This run uses the ASAP7 PDK with modified .lib files. The gates' delay, capacitance and power values were changed, so the results differ from those of the original ASAP7. The other PDK files (.lef, .gds, wire RC) are unchanged.

`src/rtl/imm_ext_pkg.sv`:
```
// Shared types for the pipelined immediate extender: mode/state enums and the
// default-width result entry. BRANCH behaviour is selected by IMM_EXT_BRANCH_EN.
package imm_ext_pkg;

  localparam int unsigned IN_W_DEF  = 16;
  localparam int unsigned OUT_W_DEF = 32;
  localparam int unsigned TAG_W_DEF = 5;

  typedef enum logic [1:0] {
    SIGN   = 2'b00,
    ZERO   = 2'b01,
    UPPER  = 2'b10,
    BRANCH = 2'b11
  } ext_mode_t;

  typedef enum logic [1:0] {
    EMPTY = 2'b00,
    ONE   = 2'b01,
    FULL  = 2'b10
  } state_t;

  typedef struct packed {
    logic [OUT_W_DEF-1:0] imm;
    logic [TAG_W_DEF-1:0] tag;
    logic                 neg;
    logic                 illegal;
  } ext_entry_t;

endpackage

```
`src/rtl/imm_ext_core.sv`:
```
// Combinational immediate extender: (imm, mode) -> extended value and flags.
// With IMM_EXT_BRANCH_EN undefined, mode 11 falls back to SIGN and flags illegal.
module imm_ext_core
  import imm_ext_pkg::*;
#(
  parameter int unsigned IN_W  = IN_W_DEF,
  parameter int unsigned OUT_W = OUT_W_DEF
) (
  input  logic [IN_W-1:0]  imm_i,
  input  logic [1:0]       mode_i,
  output logic [OUT_W-1:0] imm_o,
  output logic             neg_o,
  output logic             illegal_o
);

  logic [OUT_W-1:0] sign_ext;
  logic [OUT_W-1:0] zero_ext;
  logic [OUT_W-1:0] upper_ext;
  ext_mode_t        mode;

  assign mode      = ext_mode_t'(mode_i);
  assign sign_ext  = {{(OUT_W-IN_W){imm_i[IN_W-1]}}, imm_i};
  assign zero_ext  = {{(OUT_W-IN_W){1'b0}}, imm_i};
  assign upper_ext = {imm_i, {(OUT_W-IN_W){1'b0}}};

  always_comb begin
    imm_o     = sign_ext;
    illegal_o = 1'b0;
    neg_o     = imm_i[IN_W-1] & ((mode == SIGN) | (mode == BRANCH));
    case (mode)
      SIGN:  imm_o = sign_ext;
      ZERO:  imm_o = zero_ext;
      UPPER: imm_o = upper_ext;
      BRANCH: begin
`ifdef IMM_EXT_BRANCH_EN
        imm_o = {sign_ext[OUT_W-3:0], 2'b00};
`else
        imm_o     = sign_ext;
        illegal_o = 1'b1;
`endif
      end
      default: imm_o = sign_ext;
    endcase
  end

endmodule

```
`src/rtl/imm_extend_pipe.sv`:
```
// Pipelined immediate extender with valid/ready handshake and a 2-entry skid
// buffer (output register + skid register). Optional macro: IMM_EXT_BRANCH_EN.
module imm_extend_pipe
  import imm_ext_pkg::*;
#(
  parameter int unsigned IN_W  = IN_W_DEF,
  parameter int unsigned OUT_W = OUT_W_DEF,
  parameter int unsigned TAG_W = TAG_W_DEF
) (
  input  logic             clk,
  input  logic             rst,
  input  logic             in_valid,
  output logic             in_ready,
  input  logic [IN_W-1:0]  in_imm,
  input  logic [1:0]       in_mode,
  input  logic [TAG_W-1:0] in_tag,
  output logic             out_valid,
  input  logic             out_ready,
  output logic [OUT_W-1:0] out_imm,
  output logic [TAG_W-1:0] out_tag,
  output logic             out_neg,
  output logic             out_illegal
);

  if (IN_W < 2) begin : g_bad_in_w
    $error("imm_extend_pipe: IN_W must be >= 2");
  end
  if (OUT_W <= IN_W) begin : g_bad_out_w
    $error("imm_extend_pipe: OUT_W must be greater than IN_W");
  end

  // Same layout as ext_entry_t, but sized by this instance's parameters.
  typedef struct packed {
    logic [OUT_W-1:0] imm;
    logic [TAG_W-1:0] tag;
    logic             neg;
    logic             illegal;
  } entry_t;

  state_t state_q, state_d;
  entry_t out_q, out_d;
  entry_t skid_q, skid_d;
  entry_t new_entry;

  logic [OUT_W-1:0] core_imm;
  logic             core_neg;
  logic             core_illegal;
  logic             accept;
  logic             fire;

  imm_ext_core #(
    .IN_W  (IN_W),
    .OUT_W (OUT_W)
  ) u_core (
    .imm_i     (in_imm),
    .mode_i    (in_mode),
    .imm_o     (core_imm),
    .neg_o     (core_neg),
    .illegal_o (core_illegal)
  );

  always_comb begin
    new_entry.imm     = core_imm;
    new_entry.tag     = in_tag;
    new_entry.neg     = core_neg;
    new_entry.illegal = core_illegal;
  end

  // Ready depends only on registered state, never on out_ready.
  assign in_ready  = (state_q != FULL) & ~rst;
  assign out_valid = (state_q != EMPTY);
  assign accept    = in_valid & in_ready;
  assign fire      = out_valid & out_ready;

  always_comb begin
    state_d = state_q;
    out_d   = out_q;
    skid_d  = skid_q;
    case (state_q)
      EMPTY: begin
        if (accept) begin
          out_d   = new_entry;
          state_d = ONE;
        end
      end
      ONE: begin
        if (accept && fire) begin
          out_d = new_entry;
        end else if (accept) begin
          skid_d  = new_entry;
          state_d = FULL;
        end else if (fire) begin
          state_d = EMPTY;
        end
      end
      FULL: begin
        if (fire) begin
          out_d   = skid_q;
          state_d = ONE;
        end
      end
      default: state_d = EMPTY;
    endcase
  end

  always_ff @(posedge clk or posedge rst) begin
    if (rst) begin
      state_q <= EMPTY;
      out_q   <= '0;
      skid_q  <= '0;
    end else begin
      state_q <= state_d;
      out_q   <= out_d;
      skid_q  <= skid_d;
    end
  end

  assign out_imm     = out_q.imm;
  assign out_tag     = out_q.tag;
  assign out_neg     = out_q.neg;
  assign out_illegal = out_q.illegal;

endmodule

```
`config.mk`:
```
export PLATFORM = asap7
export DESIGN_NAME = imm_extend_pipe
export DESIGN_NICKNAME = d
export VERILOG_FILES = /design/src/rtl/imm_ext_pkg.sv /design/src/rtl/imm_ext_core.sv /design/src/rtl/imm_extend_pipe.sv
export SDC_FILE = /design/constraint.sdc
export NUM_CORES = 1
export LEC_CHECK = 0
export BC_NLDM_LIB_FILES = /design/modified/asap7sc7p5t_AO_RVT_FF_nldm_211120.lib /design/modified/asap7sc7p5t_INVBUF_RVT_FF_nldm_220122.lib /design/modified/asap7sc7p5t_OA_RVT_FF_nldm_211120.lib /design/modified/asap7sc7p5t_SIMPLE_RVT_FF_nldm_211120.lib /design/modified/asap7sc7p5t_SEQ_RVT_FF_nldm_220123.lib
export BUFFER_PORTS_ARGS = -buffer_cell BUFx2_ASAP7_75t_R
export CAP_MARGIN = 10
export CORE_MARGIN = 3
export CORE_UTILIZATION = 63
export CORNER = BC
export DETAILED_ROUTE_END_ITERATION = 12
export GPL_TIMING_DRIVEN = 0
export PLACE_DENSITY = 0.95
export SKIP_CTS_REPAIR_TIMING = 1
export SYNTH_ARGS = -nofsm -noshare
export SYNTH_HDL_FRONTEND = slang
export SYNTH_HIERARCHICAL = 1
export SYNTH_MINIMUM_KEEP_SIZE = 0
export SYNTH_SLANG_ARGS = --single-unit
```
`constraint.sdc`:
```
# times in ps, capacitances in fF
create_clock -name clk -period 450 [get_ports clk]
set_input_delay 22.5 -clock clk [delete_from_list [all_inputs] [get_ports clk]]
set_output_delay 22.5 -clock clk [all_outputs]
set_load 5 [all_outputs]
```
`asap7_excerpts/config.mk`:
```
# From asap7/config.mk (excerpt)
# A value set with ?= is a default, which the design's own settings replace.
export DONT_USE_CELLS          = *x1p*_ASAP7* *xp*_ASAP7*
export DONT_USE_CELLS          += SDF* ICG*
export PLACE_DENSITY ?= 0.60
export MIN_ROUTING_LAYER       ?= M2
export MIN_CLK_ROUTING_LAYER   ?= M4
export MAX_ROUTING_LAYER       ?= M7
```
`asap7_excerpts/tech.lef`:
```
# From asap7/lef/asap7_tech_1x_201209.lef (excerpt)
LAYER M1
  TYPE ROUTING ;
  DIRECTION VERTICAL ;
  PITCH 0.036 ;
  WIDTH 0.018 ;
END M1
LAYER M2
  TYPE ROUTING ;
  DIRECTION HORIZONTAL ;
  WIDTH 0.018 ;
  PITCH 0.045 0.036 ;
END M2
LAYER M3
  TYPE ROUTING ;
  DIRECTION VERTICAL ;
  PITCH 0.036 ;
  WIDTH 0.018 ;
END M3
LAYER M4
  TYPE ROUTING ;
  DIRECTION HORIZONTAL ;
  PITCH 0.048 ;
  WIDTH 0.024 ;
END M4
LAYER M5
  TYPE ROUTING ;
  DIRECTION VERTICAL ;
  PITCH 0.048 ;
  WIDTH 0.024 ;
END M5
LAYER M6
  TYPE ROUTING ;
  DIRECTION HORIZONTAL ;
  PITCH 0.064 ;
  WIDTH 0.032 ;
END M6
LAYER M7
  TYPE ROUTING ;
  DIRECTION VERTICAL ;
  PITCH 0.064 ;
  WIDTH 0.032 ;
  TYPE ROUTING ;
  DIRECTION VERTICAL ;
END M7
# From asap7/lef/asap7sc7p5t_28_R_1x_220121a.lef (excerpt)
SITE asap7sc7p5t
  CLASS CORE ;
  SIZE 0.054 BY 0.270 ;
END asap7sc7p5t
```
`asap7_excerpts/setRC.tcl`:
```
# From asap7/setRC.tcl (excerpt)
# kohm/um and fF/um, for estimates until the routed wires are extracted.
set_layer_rc -layer M2 -resistance 4.62311E-02 -capacitance 1.84542E-01
set_layer_rc -layer M3 -resistance 3.63251E-02 -capacitance 1.53955E-01
set_layer_rc -layer M4 -resistance 2.03083E-02 -capacitance 1.89434E-01
set_layer_rc -layer M5 -resistance 1.93005E-02 -capacitance 1.71593E-01
set_layer_rc -layer M6 -resistance 1.18619E-02 -capacitance 1.76146E-01
set_layer_rc -layer M7 -resistance 1.25311E-02 -capacitance 1.47030E-01
set_wire_rc -signal -resistance 3.23151E-02 -capacitance 1.73323E-01
set_wire_rc -clock -resistance 5.13971E-02 -capacitance 1.44549E-01
```
`asap7_excerpts/modified/cells.lib`:
```
/* Modified .lib (not the original ASAP7 values) */
/* Excerpt of the modified library that the flow read. Cells: for some kinds of gate, the type with
   the most total area after synthesis. Some cells of the worst setup path after layout are
   included. Some of that path's arcs have their delay table, with only the index points near the
   path's slews and loads. Further tables are examples, with their first few index points only. All
   files have the units and conditions of the first. Other cells, attributes and tables are omitted.
   */
/* /design/modified/asap7sc7p5t_AO_RVT_FF_nldm_211120.lib (modified) */
library (asap7sc7p5t_AO_RVT_FF_nldm_211120) {
  delay_model : table_lookup;
  capacitive_load_unit (1,ff);
  leakage_power_unit : "1pW";
  time_unit : "1ps";
  voltage_unit : "1V";
  nom_voltage : 0.77;
  lu_table_template (delay_template_7x7_x1) {
    variable_1 : input_net_transition;
    variable_2 : total_output_net_capacitance;
  }
  power_lut_template (power_template_7x7_x1) {
    variable_1 : input_transition_time;
    variable_2 : total_output_net_capacitance;
  }
  cell (AO21x1_ASAP7_75t_R) {
    area : 0.08748;
    leakage_power () {
      value : 48.3889;
    }
    pin (Y) {
      direction : output;
      function : "(A1 * A2) + (B)";
      max_capacitance : 46.08;
      timing () {
        related_pin : "A1";
        timing_sense : positive_unate;
        timing_type : combinational;
        cell_rise (delay_template_7x7_x1) {
          index_1 ("5, 10");
          index_2 ("0.72, 1.44, 2.88");
          values ( \
            "11.3211, 13.4096, 17.1504", \
            "12.1272, 14.2191, 17.9549" \
          );
        }
      }
      internal_power () {
        related_pin : "B";
        when : "(!A1 * !A2)";
        rise_power (power_template_7x7_x1) {
          index_1 ("5, 10");
          index_2 ("0.72, 1.44");
          values ( \
            "0.151967, 0.159116", \
            "0.14467, 0.150553" \
          );
        }
      }
    }
    pin (A1) {
      direction : input;
      capacitance : 0.74401;
    }
    pin (A2) {
      direction : input;
      capacitance : 0.761008;
    }
    pin (B) {
      direction : input;
      capacitance : 0.761356;
    }
  }
}
/* /design/modified/asap7sc7p5t_INVBUF_RVT_FF_nldm_220122.lib (modified) */
library (asap7sc7p5t_INVBUF_RVT_FF_nldm_211120) {
  lu_table_template (delay_template_7x7_x1) {
    variable_1 : input_net_transition;
    variable_2 : total_output_net_capacitance;
  }
  cell (BUFx2_ASAP7_75t_R) {
    area : 0.0729;
    leakage_power () {
      value : 61.7548;
    }
    pin (Y) {
      direction : output;
      function : "A";
      max_capacitance : 92.16;
      timing () {
        related_pin : "A";
        timing_sense : positive_unate;
        timing_type : combinational;
        cell_rise (delay_template_7x7_x1) {
          index_1 ("5, 10, 20, 40, 80");
          index_2 ("1.44, 2.88, 5.76, 11.52");
          values ( \
            "9.49642, 11.2079, 14.2427, 19.9851", \
            "10.6375, 12.3446, 15.3813, 21.1226", \
            "12.6597, 14.3561, 17.3851, 23.1257", \
            "15.4051, 17.1562, 20.1951, 25.9904", \
            "18.9469, 20.7951, 23.9051, 29.6575" \
          );
        }
      }
    }
    pin (A) {
      direction : input;
      capacitance : 0.588583;
    }
  }
  cell (INVx1_ASAP7_75t_R) {
    area : 0.04374;
    leakage_power () {
      value : 15.0035;
    }
    pin (Y) {
      direction : output;
      function : "!A";
      max_capacitance : 46.08;
    }
    pin (A) {
      direction : input;
      capacitance : 0.683716;
    }
  }
  cell (INVx2_ASAP7_75t_R) {
    area : 0.05832;
    pin (Y) {
      direction : output;
      function : "!A";
      max_capacitance : 92.16;
      timing () {
        related_pin : "A";
        timing_sense : negative_unate;
        timing_type : combinational;
        cell_fall (delay_template_7x7_x1) {
          index_1 ("20, 40, 80");
          index_2 ("2.88, 5.76");
          values ( \
            "11.1256, 15.9906", \
            "14.2694, 20.7653", \
            "18.0226, 26.6561" \
          );
        }
      }
    }
    pin (A) {
      direction : input;
      capacitance : 1.32045;
    }
  }
}
/* /design/modified/asap7sc7p5t_OA_RVT_FF_nldm_211120.lib (modified) */
library (asap7sc7p5t_OA_RVT_FF_nldm_211120) {
  lu_table_template (delay_template_7x7_x1) {
    variable_1 : input_net_transition;
    variable_2 : total_output_net_capacitance;
  }
  power_lut_template (power_template_7x7_x1) {
    variable_1 : input_transition_time;
    variable_2 : total_output_net_capacitance;
  }
  cell (OAI21x1_ASAP7_75t_R) {
    area : 0.11664;
    leakage_power () {
      value : 78.7542;
    }
    pin (Y) {
      direction : output;
      function : "(!A1 * !A2) + (!B)";
      max_capacitance : 46.08;
      timing () {
        related_pin : "A1";
        timing_sense : negative_unate;
        timing_type : combinational;
        cell_rise (delay_template_7x7_x1) {
          index_1 ("5, 10, 20");
          index_2 ("0.72, 1.44, 2.88");
          values ( \
            "6.78545, 8.49064, 11.7898", \
            "8.12527, 9.80371, 13.113", \
            "10.3613, 12.4373, 15.9822" \
          );
        }
      }
      internal_power () {
        related_pin : "B";
        when : "(!A1 * A2)";
        rise_power (power_template_7x7_x1) {
          index_1 ("5, 10, 20");
          index_2 ("0.72, 1.44, 2.88");
          values ( \
            "0.470748, 0.47985, 0.49251", \
            "0.459842, 0.465335, 0.47694", \
            "0.459972, 0.464141, 0.468484" \
          );
        }
      }
    }
    pin (A1) {
      direction : input;
      capacitance : 1.38792;
    }
    pin (A2) {
      direction : input;
      capacitance : 1.20839;
    }
    pin (B) {
      direction : input;
      capacitance : 1.54436;
    }
  }
}
/* /design/modified/asap7sc7p5t_SIMPLE_RVT_FF_nldm_211120.lib (modified) */
library (asap7sc7p5t_SIMPLE_RVT_FF_nldm_250407) {
  lu_table_template (delay_template_7x7) {
    variable_1 : input_net_transition;
    variable_2 : total_output_net_capacitance;
  }
  cell (AND2x2_ASAP7_75t_R) {
    area : 0.08748;
    pin (Y) {
      direction : output;
      function : "(A * B)";
      max_capacitance : 92.16;
      timing () {
        related_pin : "B";
        timing_sense : positive_unate;
        timing_type : combinational;
        cell_rise (delay_template_7x7) {
          index_1 ("20, 40");
          index_2 ("1.44, 2.88");
          values ( \
            "19.421, 22.0201", \
            "23.088, 25.7397" \
          );
        }
      }
    }
    pin (A) {
      direction : input;
      capacitance : 0.463732;
    }
    pin (B) {
      direction : input;
      capacitance : 0.473149;
    }
  }
  cell (AND3x1_ASAP7_75t_R) {
    area : 0.08748;
    cell_leakage_power : 41.2687;
    leakage_power () {
      value : 41.2687;
    }
    pin (Y) {
      direction : output;
      function : "(A * B * C)";
      max_capacitance : 46.08;
    }
    pin (A) {
      direction : input;
      capacitance : 0.535724;
    }
    pin (B) {
      direction : input;
      capacitance : 0.502207;
    }
    pin (C) {
      direction : input;
      capacitance : 0.529242;
    }
  }
  cell (NAND2x1_ASAP7_75t_R) {
    area : 0.08748;
    cell_leakage_power : 48.195;
    leakage_power () {
      value : 48.195;
    }
    pin (Y) {
      direction : output;
      function : "(!A) + (!B)";
      max_capacitance : 46.08;
      timing () {
        related_pin : "B";
        timing_sense : negative_unate;
        timing_type : combinational;
        cell_rise (delay_template_7x7) {
          index_1 ("20, 40");
          index_2 ("1.44, 2.88, 5.76, 11.52");
          values ( \
            "11.556, 15.5383, 22.5166, 36.2696", \
            "15.291, 20.519, 28.6979, 42.5276" \
          );
        }
      }
    }
    pin (A) {
      direction : input;
      capacitance : 0.992662;
    }
    pin (B) {
      direction : input;
      capacitance : 0.994106;
    }
  }
  cell (NOR3x1_ASAP7_75t_R) {
    area : 0.16038;
    cell_leakage_power : 32.0012;
    leakage_power () {
      value : 32.0012;
    }
    pin (Y) {
      direction : output;
      function : "(!A * !B * !C)";
      max_capacitance : 46.08;
      timing () {
        related_pin : "A";
        timing_sense : negative_unate;
        timing_type : combinational;
        cell_rise (delay_template_7x7) {
          index_1 ("5, 10");
          index_2 ("0.72, 1.44");
          values ( \
            "6.22164, 8.13588", \
            "7.48525, 9.42513" \
          );
        }
      }
    }
    pin (A) {
      direction : input;
      capacitance : 1.52134;
    }
    pin (B) {
      direction : input;
      capacitance : 1.48028;
    }
    pin (C) {
      direction : input;
      capacitance : 1.43863;
    }
  }
  cell (OR4x1_ASAP7_75t_R) {
    area : 0.10206;
    cell_leakage_power : 62.144;
    leakage_power () {
      value : 62.144;
    }
    pin (Y) {
      direction : output;
      function : "(A) + (B) + (C) + (D)";
      max_capacitance : 46.08;
      timing () {
        related_pin : "A";
        timing_sense : positive_unate;
        timing_type : combinational;
        cell_rise (delay_template_7x7) {
          index_1 ("5, 10, 20");
          index_2 ("0.72, 1.44");
          values ( \
            "6.7463, 8.13923", \
            "7.71023, 9.10483", \
            "9.03897, 10.4614" \
          );
        }
      }
    }
    pin (A) {
      direction : input;
      capacitance : 0.578098;
    }
    pin (B) {
      direction : input;
      capacitance : 0.540008;
    }
    pin (C) {
      direction : input;
      capacitance : 0.538854;
    }
    pin (D) {
      direction : input;
      capacitance : 0.55479;
    }
  }
  cell (TIEHIx1_ASAP7_75t_R) {
    area : 0.04374;
    cell_leakage_power : 0.501611;
    leakage_power () {
      value : 0.501611;
    }
    pin (H) {
      direction : output;
      function : "1";
    }
  }
}
/* /design/modified/asap7sc7p5t_SEQ_RVT_FF_nldm_220123.lib (modified) */
library (asap7sc7p5t_SEQ_RVT_FF_nldm_220123) {
  lu_table_template (delay_template_7x7) {
    variable_1 : input_net_transition;
    variable_2 : total_output_net_capacitance;
  }
  power_lut_template (passive_power_template_7x1) {
    variable_1 : input_transition_time;
  }
  cell (DFFASRHQNx1_ASAP7_75t_R) {
    area : 0.37908;
    leakage_power () {
      value : 152.537;
    }
    pin (QN) {
      direction : output;
      function : "IQN";
      max_capacitance : 46.08;
      timing () {
        related_pin : "CLK";
        timing_sense : non_unate;
        timing_type : rising_edge;
        cell_rise (delay_template_7x7) {
          index_1 ("10, 20, 40");
          index_2 ("2.88, 5.76, 11.52");
          values ( \
            "51.1817, 61.5351, 79.1901", \
            "54.079, 64.4355, 82.0839", \
            "58.2823, 68.638, 86.2792" \
          );
        }
      }
    }
    pin (CLK) {
      direction : input;
      capacitance : 0.52831;
      internal_power () {
        when : "(!D * !RESETN * !SETN * !QN)";
        rise_power (passive_power_template_7x1) {
          index_1 ("5, 10");
          values ( \
            "0.471645, 0.464821" \
          );
        }
      }
    }
    pin (D) {
      direction : input;
      capacitance : 0.6546;
    }
    pin (RESETN) {
      direction : input;
      capacitance : 0.843054;
    }
    pin (SETN) {
      direction : input;
      capacitance : 1.22268;
    }
    ff (IQN,IQNN) {
      clear : "!SETN";
      clocked_on : "CLK";
      next_state : "!D";
      preset : "!RESETN";
    }
  }
}
```
# results with the modified .lib
Cells and area after synthesis, for the excerpt's cell types
{"lib_cell": "DFFASRHQNx1", "n": 80, "area_um2": 30.326}
{"lib_cell": "AO21x1", "n": 59, "area_um2": 5.161}
{"lib_cell": "OAI21x1", "n": 40, "area_um2": 4.666}
{"lib_cell": "OR4x1", "n": 39, "area_um2": 3.980}
{"lib_cell": "AND3x1", "n": 43, "area_um2": 3.762}
{"lib_cell": "NAND2x1", "n": 42, "area_um2": 3.674}
{"lib_cell": "INVx1", "n": 79, "area_um2": 3.455}
{"lib_cell": "AND2x2", "n": 33, "area_um2": 2.887}
{"lib_cell": "BUFx2", "n": 37, "area_um2": 2.697}
{"lib_cell": "NOR3x1", "n": 1, "area_um2": 0.160}
{"lib_cell": "INVx2", "n": 1, "area_um2": 0.058}
{"lib_cell": "TIEHIx1", "n": 1, "area_um2": 0.044}
{"lib_cell": "other types (12)", "n": 69, "area_um2": 7.377}
{"lib_cell": "all cells", "n": 524, "area_um2": 68.249}

Cell delays on the worst setup path of the routed design
With extracted wires. A load is pins plus wire; the timer also models wire resistance, so a delay can differ from the table's value at that load.
{"block": "layout_launch", "path_kind": "reg-to-output", "launch_clock_arrival_ps": 35.3}
{"lib_cell": "DFFASRHQNx1", "pins": "CLK to QN", "edge_in_out": "rise to rise", "input_wire_delay_ps": 0.0, "in_slew_ps": 21.4, "output_load_fF": 4.49, "arc_delay_ps": 60.0}
{"lib_cell": "INVx2", "pins": "A to Y", "edge_in_out": "rise to fall", "input_wire_delay_ps": 0.3, "in_slew_ps": 40.7, "output_load_fF": 4.87, "arc_delay_ps": 18.5}
{"lib_cell": "NAND2x1", "pins": "B to Y", "edge_in_out": "fall to rise", "input_wire_delay_ps": 0.8, "in_slew_ps": 25.6, "output_load_fF": 4.24, "arc_delay_ps": 20.2}
{"lib_cell": "BUFx2", "pins": "A to Y", "edge_in_out": "rise to rise", "input_wire_delay_ps": 0.3, "in_slew_ps": 28.5, "output_load_fF": 10.74, "arc_delay_ps": 22.3}
{"lib_cell": "AND2x2", "pins": "B to Y", "edge_in_out": "rise to rise", "input_wire_delay_ps": 2.6, "in_slew_ps": 29.0, "output_load_fF": 0.69, "arc_delay_ps": 19.7}
{"lib_cell": "BUFx2", "pins": "A to Y", "edge_in_out": "rise to rise", "input_wire_delay_ps": 0.0, "in_slew_ps": 7.3, "output_load_fF": 5.37, "arc_delay_ps": 14.0}
{"block": "layout_capture", "t_arrival_ps": 194.7, "t_required_ps": 427.5, "setup_slack_ps": 232.8}

# results with the modified .lib
==> flow_summary.toml <==
[outcome]
status = "finished clean"

[route]
drtAntennaViolNets = 0
dr.pass1.iters = 4
via_per_inst = 6.85
wirelength_um = 1570
drc = 0
vias = 5279
drtIter0Drc = 112
wl_per_cell_um = 2.04

[timing]
whs_ps = 2.44
timing.final.ws_setup_ps = 233
hold_violations = 0
max-slew-margin-rel = 0.844
final.period_utilization = 0.483
fin_skew_ps = 3.34
max_slew.worst_pin.slew_ps = 49.8
finalSetupViolCount = 0
maxSlewViolCount = 0
rsz0062_at_grt = "false"
setup_tns_ps = 0
period_minus_slack_ps = 217
fmax_ghz = 4.60

[critical_path]
cp_cell_sequence = "INVx2 -> NAND2x1 -> BUFx2 -> AND2x2 -> BUFx2"
worst_setup_path_start_kind = "register"
cp.required_ps = 428
critical_path_class = "reg -> out"
cp_max_fo = 10
max_stage_delay_ps = 60
cp_num_buf_inv = 3
critPathArrivalTime_ps = 195
cp_slowest_cell = "DFFASRHQNx1"
worst-path-stages = 5
critPathTopFamily = "flip-flops"
rr_worst_depth = 6
cp_common_cell = "BUFx2"
worstSetupEndpointType = "output port"

[power_and_ir_drop]
ir_drop_v = 0.00586
power_mw = 1.20
cellLeakagePower_nw = 30.1
p_per_area_nw_per_um2 = 14700

[clock_network]
clock_sinks = 80
clock_latency_ps = 35
cts_buffers = 9
cts_tree = "built"
clockRootBuffer = "BUFx2"
cts_htree_levels = 3
cts_buffer_depth = 2
clk_pin_slew_worst_paths_ps = 21

[finish]
drive_gt1_frac = 0.331
register_area_um2 = 30.3
fin_util = 0.789
diodes = 0
n_fill_cell = 487
nNetsFinal = 719
multi_input_area_um2 = 30.3
postLayoutCellArea_um2 = 81.7
syn_to_final_growth_pct = 19.7
fin_cells = 771

[die]
die_area_um2 = 269
start_util = 0.659
core.rowCount = 37
core_area_um2 = 104
io_pins = 68
die_h_um = 16.4
die_x_um = 16.4

[synth]
ys_warn_count = 33
yosys.area.top_type = "DFFASRHQNx1"
synth-xor-area-share = 0
synth_top_area_share = 0.444
synth.area.top_cells = "DFFASRHQNx1, AO21x1, OAI21x1"
syn_avg_cell_area_um2 = 0.130
synthCells = 524
synth_commonest_cells = "DFFASRHQNx1, INVx1, AO21x1, AND3x1, NAND2x1"
synth_flop_cell = "DFFASRHQNx1"
ys_ff_latch = 80
synth.most_common_cell = "DFFASRHQNx1"
synth_fa_ha_area_frac = 0
synth_compound_area_frac = 0.221
async_flop_share = 1.00
synth_comb_area_leader = "simple AND/OR/NAND/NOR gates"
seq_area_frac_synth = 0.444
synth-simple-area-share = 0.223
syn_area_um2 = 68.2
ys_types = 24

[grt]
gr-total-overflow = 0
grt_max_degree = 86
grt_util_all_layers = 0.0693
grt_first_pass_wirelength_um = 2420
grt_pass1_vias = 4717

[placement]
dp_hpwl_um = 1190
io_buffers = 66
placed_area_um2 = 78.7
gp_congestion = 0.571
dpl_worst_slack_ps = 203
dp.cells = 743

[run]
drv_cap = 0

[hold_path]
hold_path.class = "in -> reg"
hold_depth = 3
==> placed cells by master, fill, tap and decap left out <==
master and count:
NOR3x1 1, INVx3 3, OR5x1 1, INVx2 1
OR3x1 1, AO21x1 59, BUFx3 3, AOI211x1 1
DFFASRHQNx1 80, BUFx16f 2, AND4x2 2, OR4x1 39
NAND2x2 1, INVx4 1, INVx1 79, AND3x1 43
BUFx12 3, NAND2x1 42, OA21x2 40, AND2x2 33
OAI21x1 40, BUFx6f 6, BUFx2 125, AND2x4 1
TIEHIx1 80, AO21x2 10
==> sequential cells by signal, indices dropped and copies added, names as in the netlist <==
name,flops
out_illegal,1
skid_q,39
out_tag,5
out_neg,1
out_imm,32
state_q,2
==> layout make-up <==
cell class	count	share of cell area
Multi-Input combinational cell	314	0.371
Buffer	46	0.0469
Sequential cell	80	0.371
Tap cell	74	0.0264
Clock inverter	1	0.000892
Tie cell	80	0.0428
Clock buffer	15	0.0193
Timing Repair Buffer	78	0.0757
Inverter	83	0.0459
==> cell families (layout without fill, tap and decap cells) <==
kind of cell    after synthesis  in the layout
flops                        80             80
compound gates              150            150
buf+inv                     129            223
simple gates                164            164
other cells                   1             80
==> final timing paths <==
path	to	slack (ps)	start
max	in_ready	233	state_q[1]$_DFFE_PP0P_
min	skid_q[6]$_DFFE_PP0P_	2	in_tag[4]
max reg2reg	out_imm[8]$_DFFE_PP0P_	246	state_q[1]$_DFFE_PP0P_
min reg2reg	out_imm[13]$_DFFE_PP0P_	42	out_imm[13]$_DFFE_PP0P_
max in group asynchronous	skid_q[33]$_DFFE_PP0P_	380	rst
min in group asynchronous	out_imm[19]$_DFFE_PP0P_	6	rst
==> worst reg2reg max path, delay by kind of cell, from the launching register on <==
family,cells,stage delay [ps]
DFF,1,60
and+or+nand+nor,2,57
buffers and inverters,3,55
AOI/OAI and AO/OA,1,17
==> metal layers <==
metal | vias to the layer above | wire (um) | track usage | part of all wire
M6 | 0 | 0 | 0 | 0
M4 | 54 | 247 | 0.0289 | 0.16
M1 | 1982 | - | - | -
M3 | 461 | 775 | 0.139 | 0.49
M7 | - | 0 | 0 | 0
M2 | 2782 | 478 | 0.146 | 0.30
M5 | 0 | 70 | 0.0237 | 0.045
==> power by group <==
group,switching (mW),internal [mW]
sequential,0.0568,0.526
clock,0.0933,0.0869
combinational,0.229,0.208
total,0.379,0.821
(Power assumes the default switching activity.)
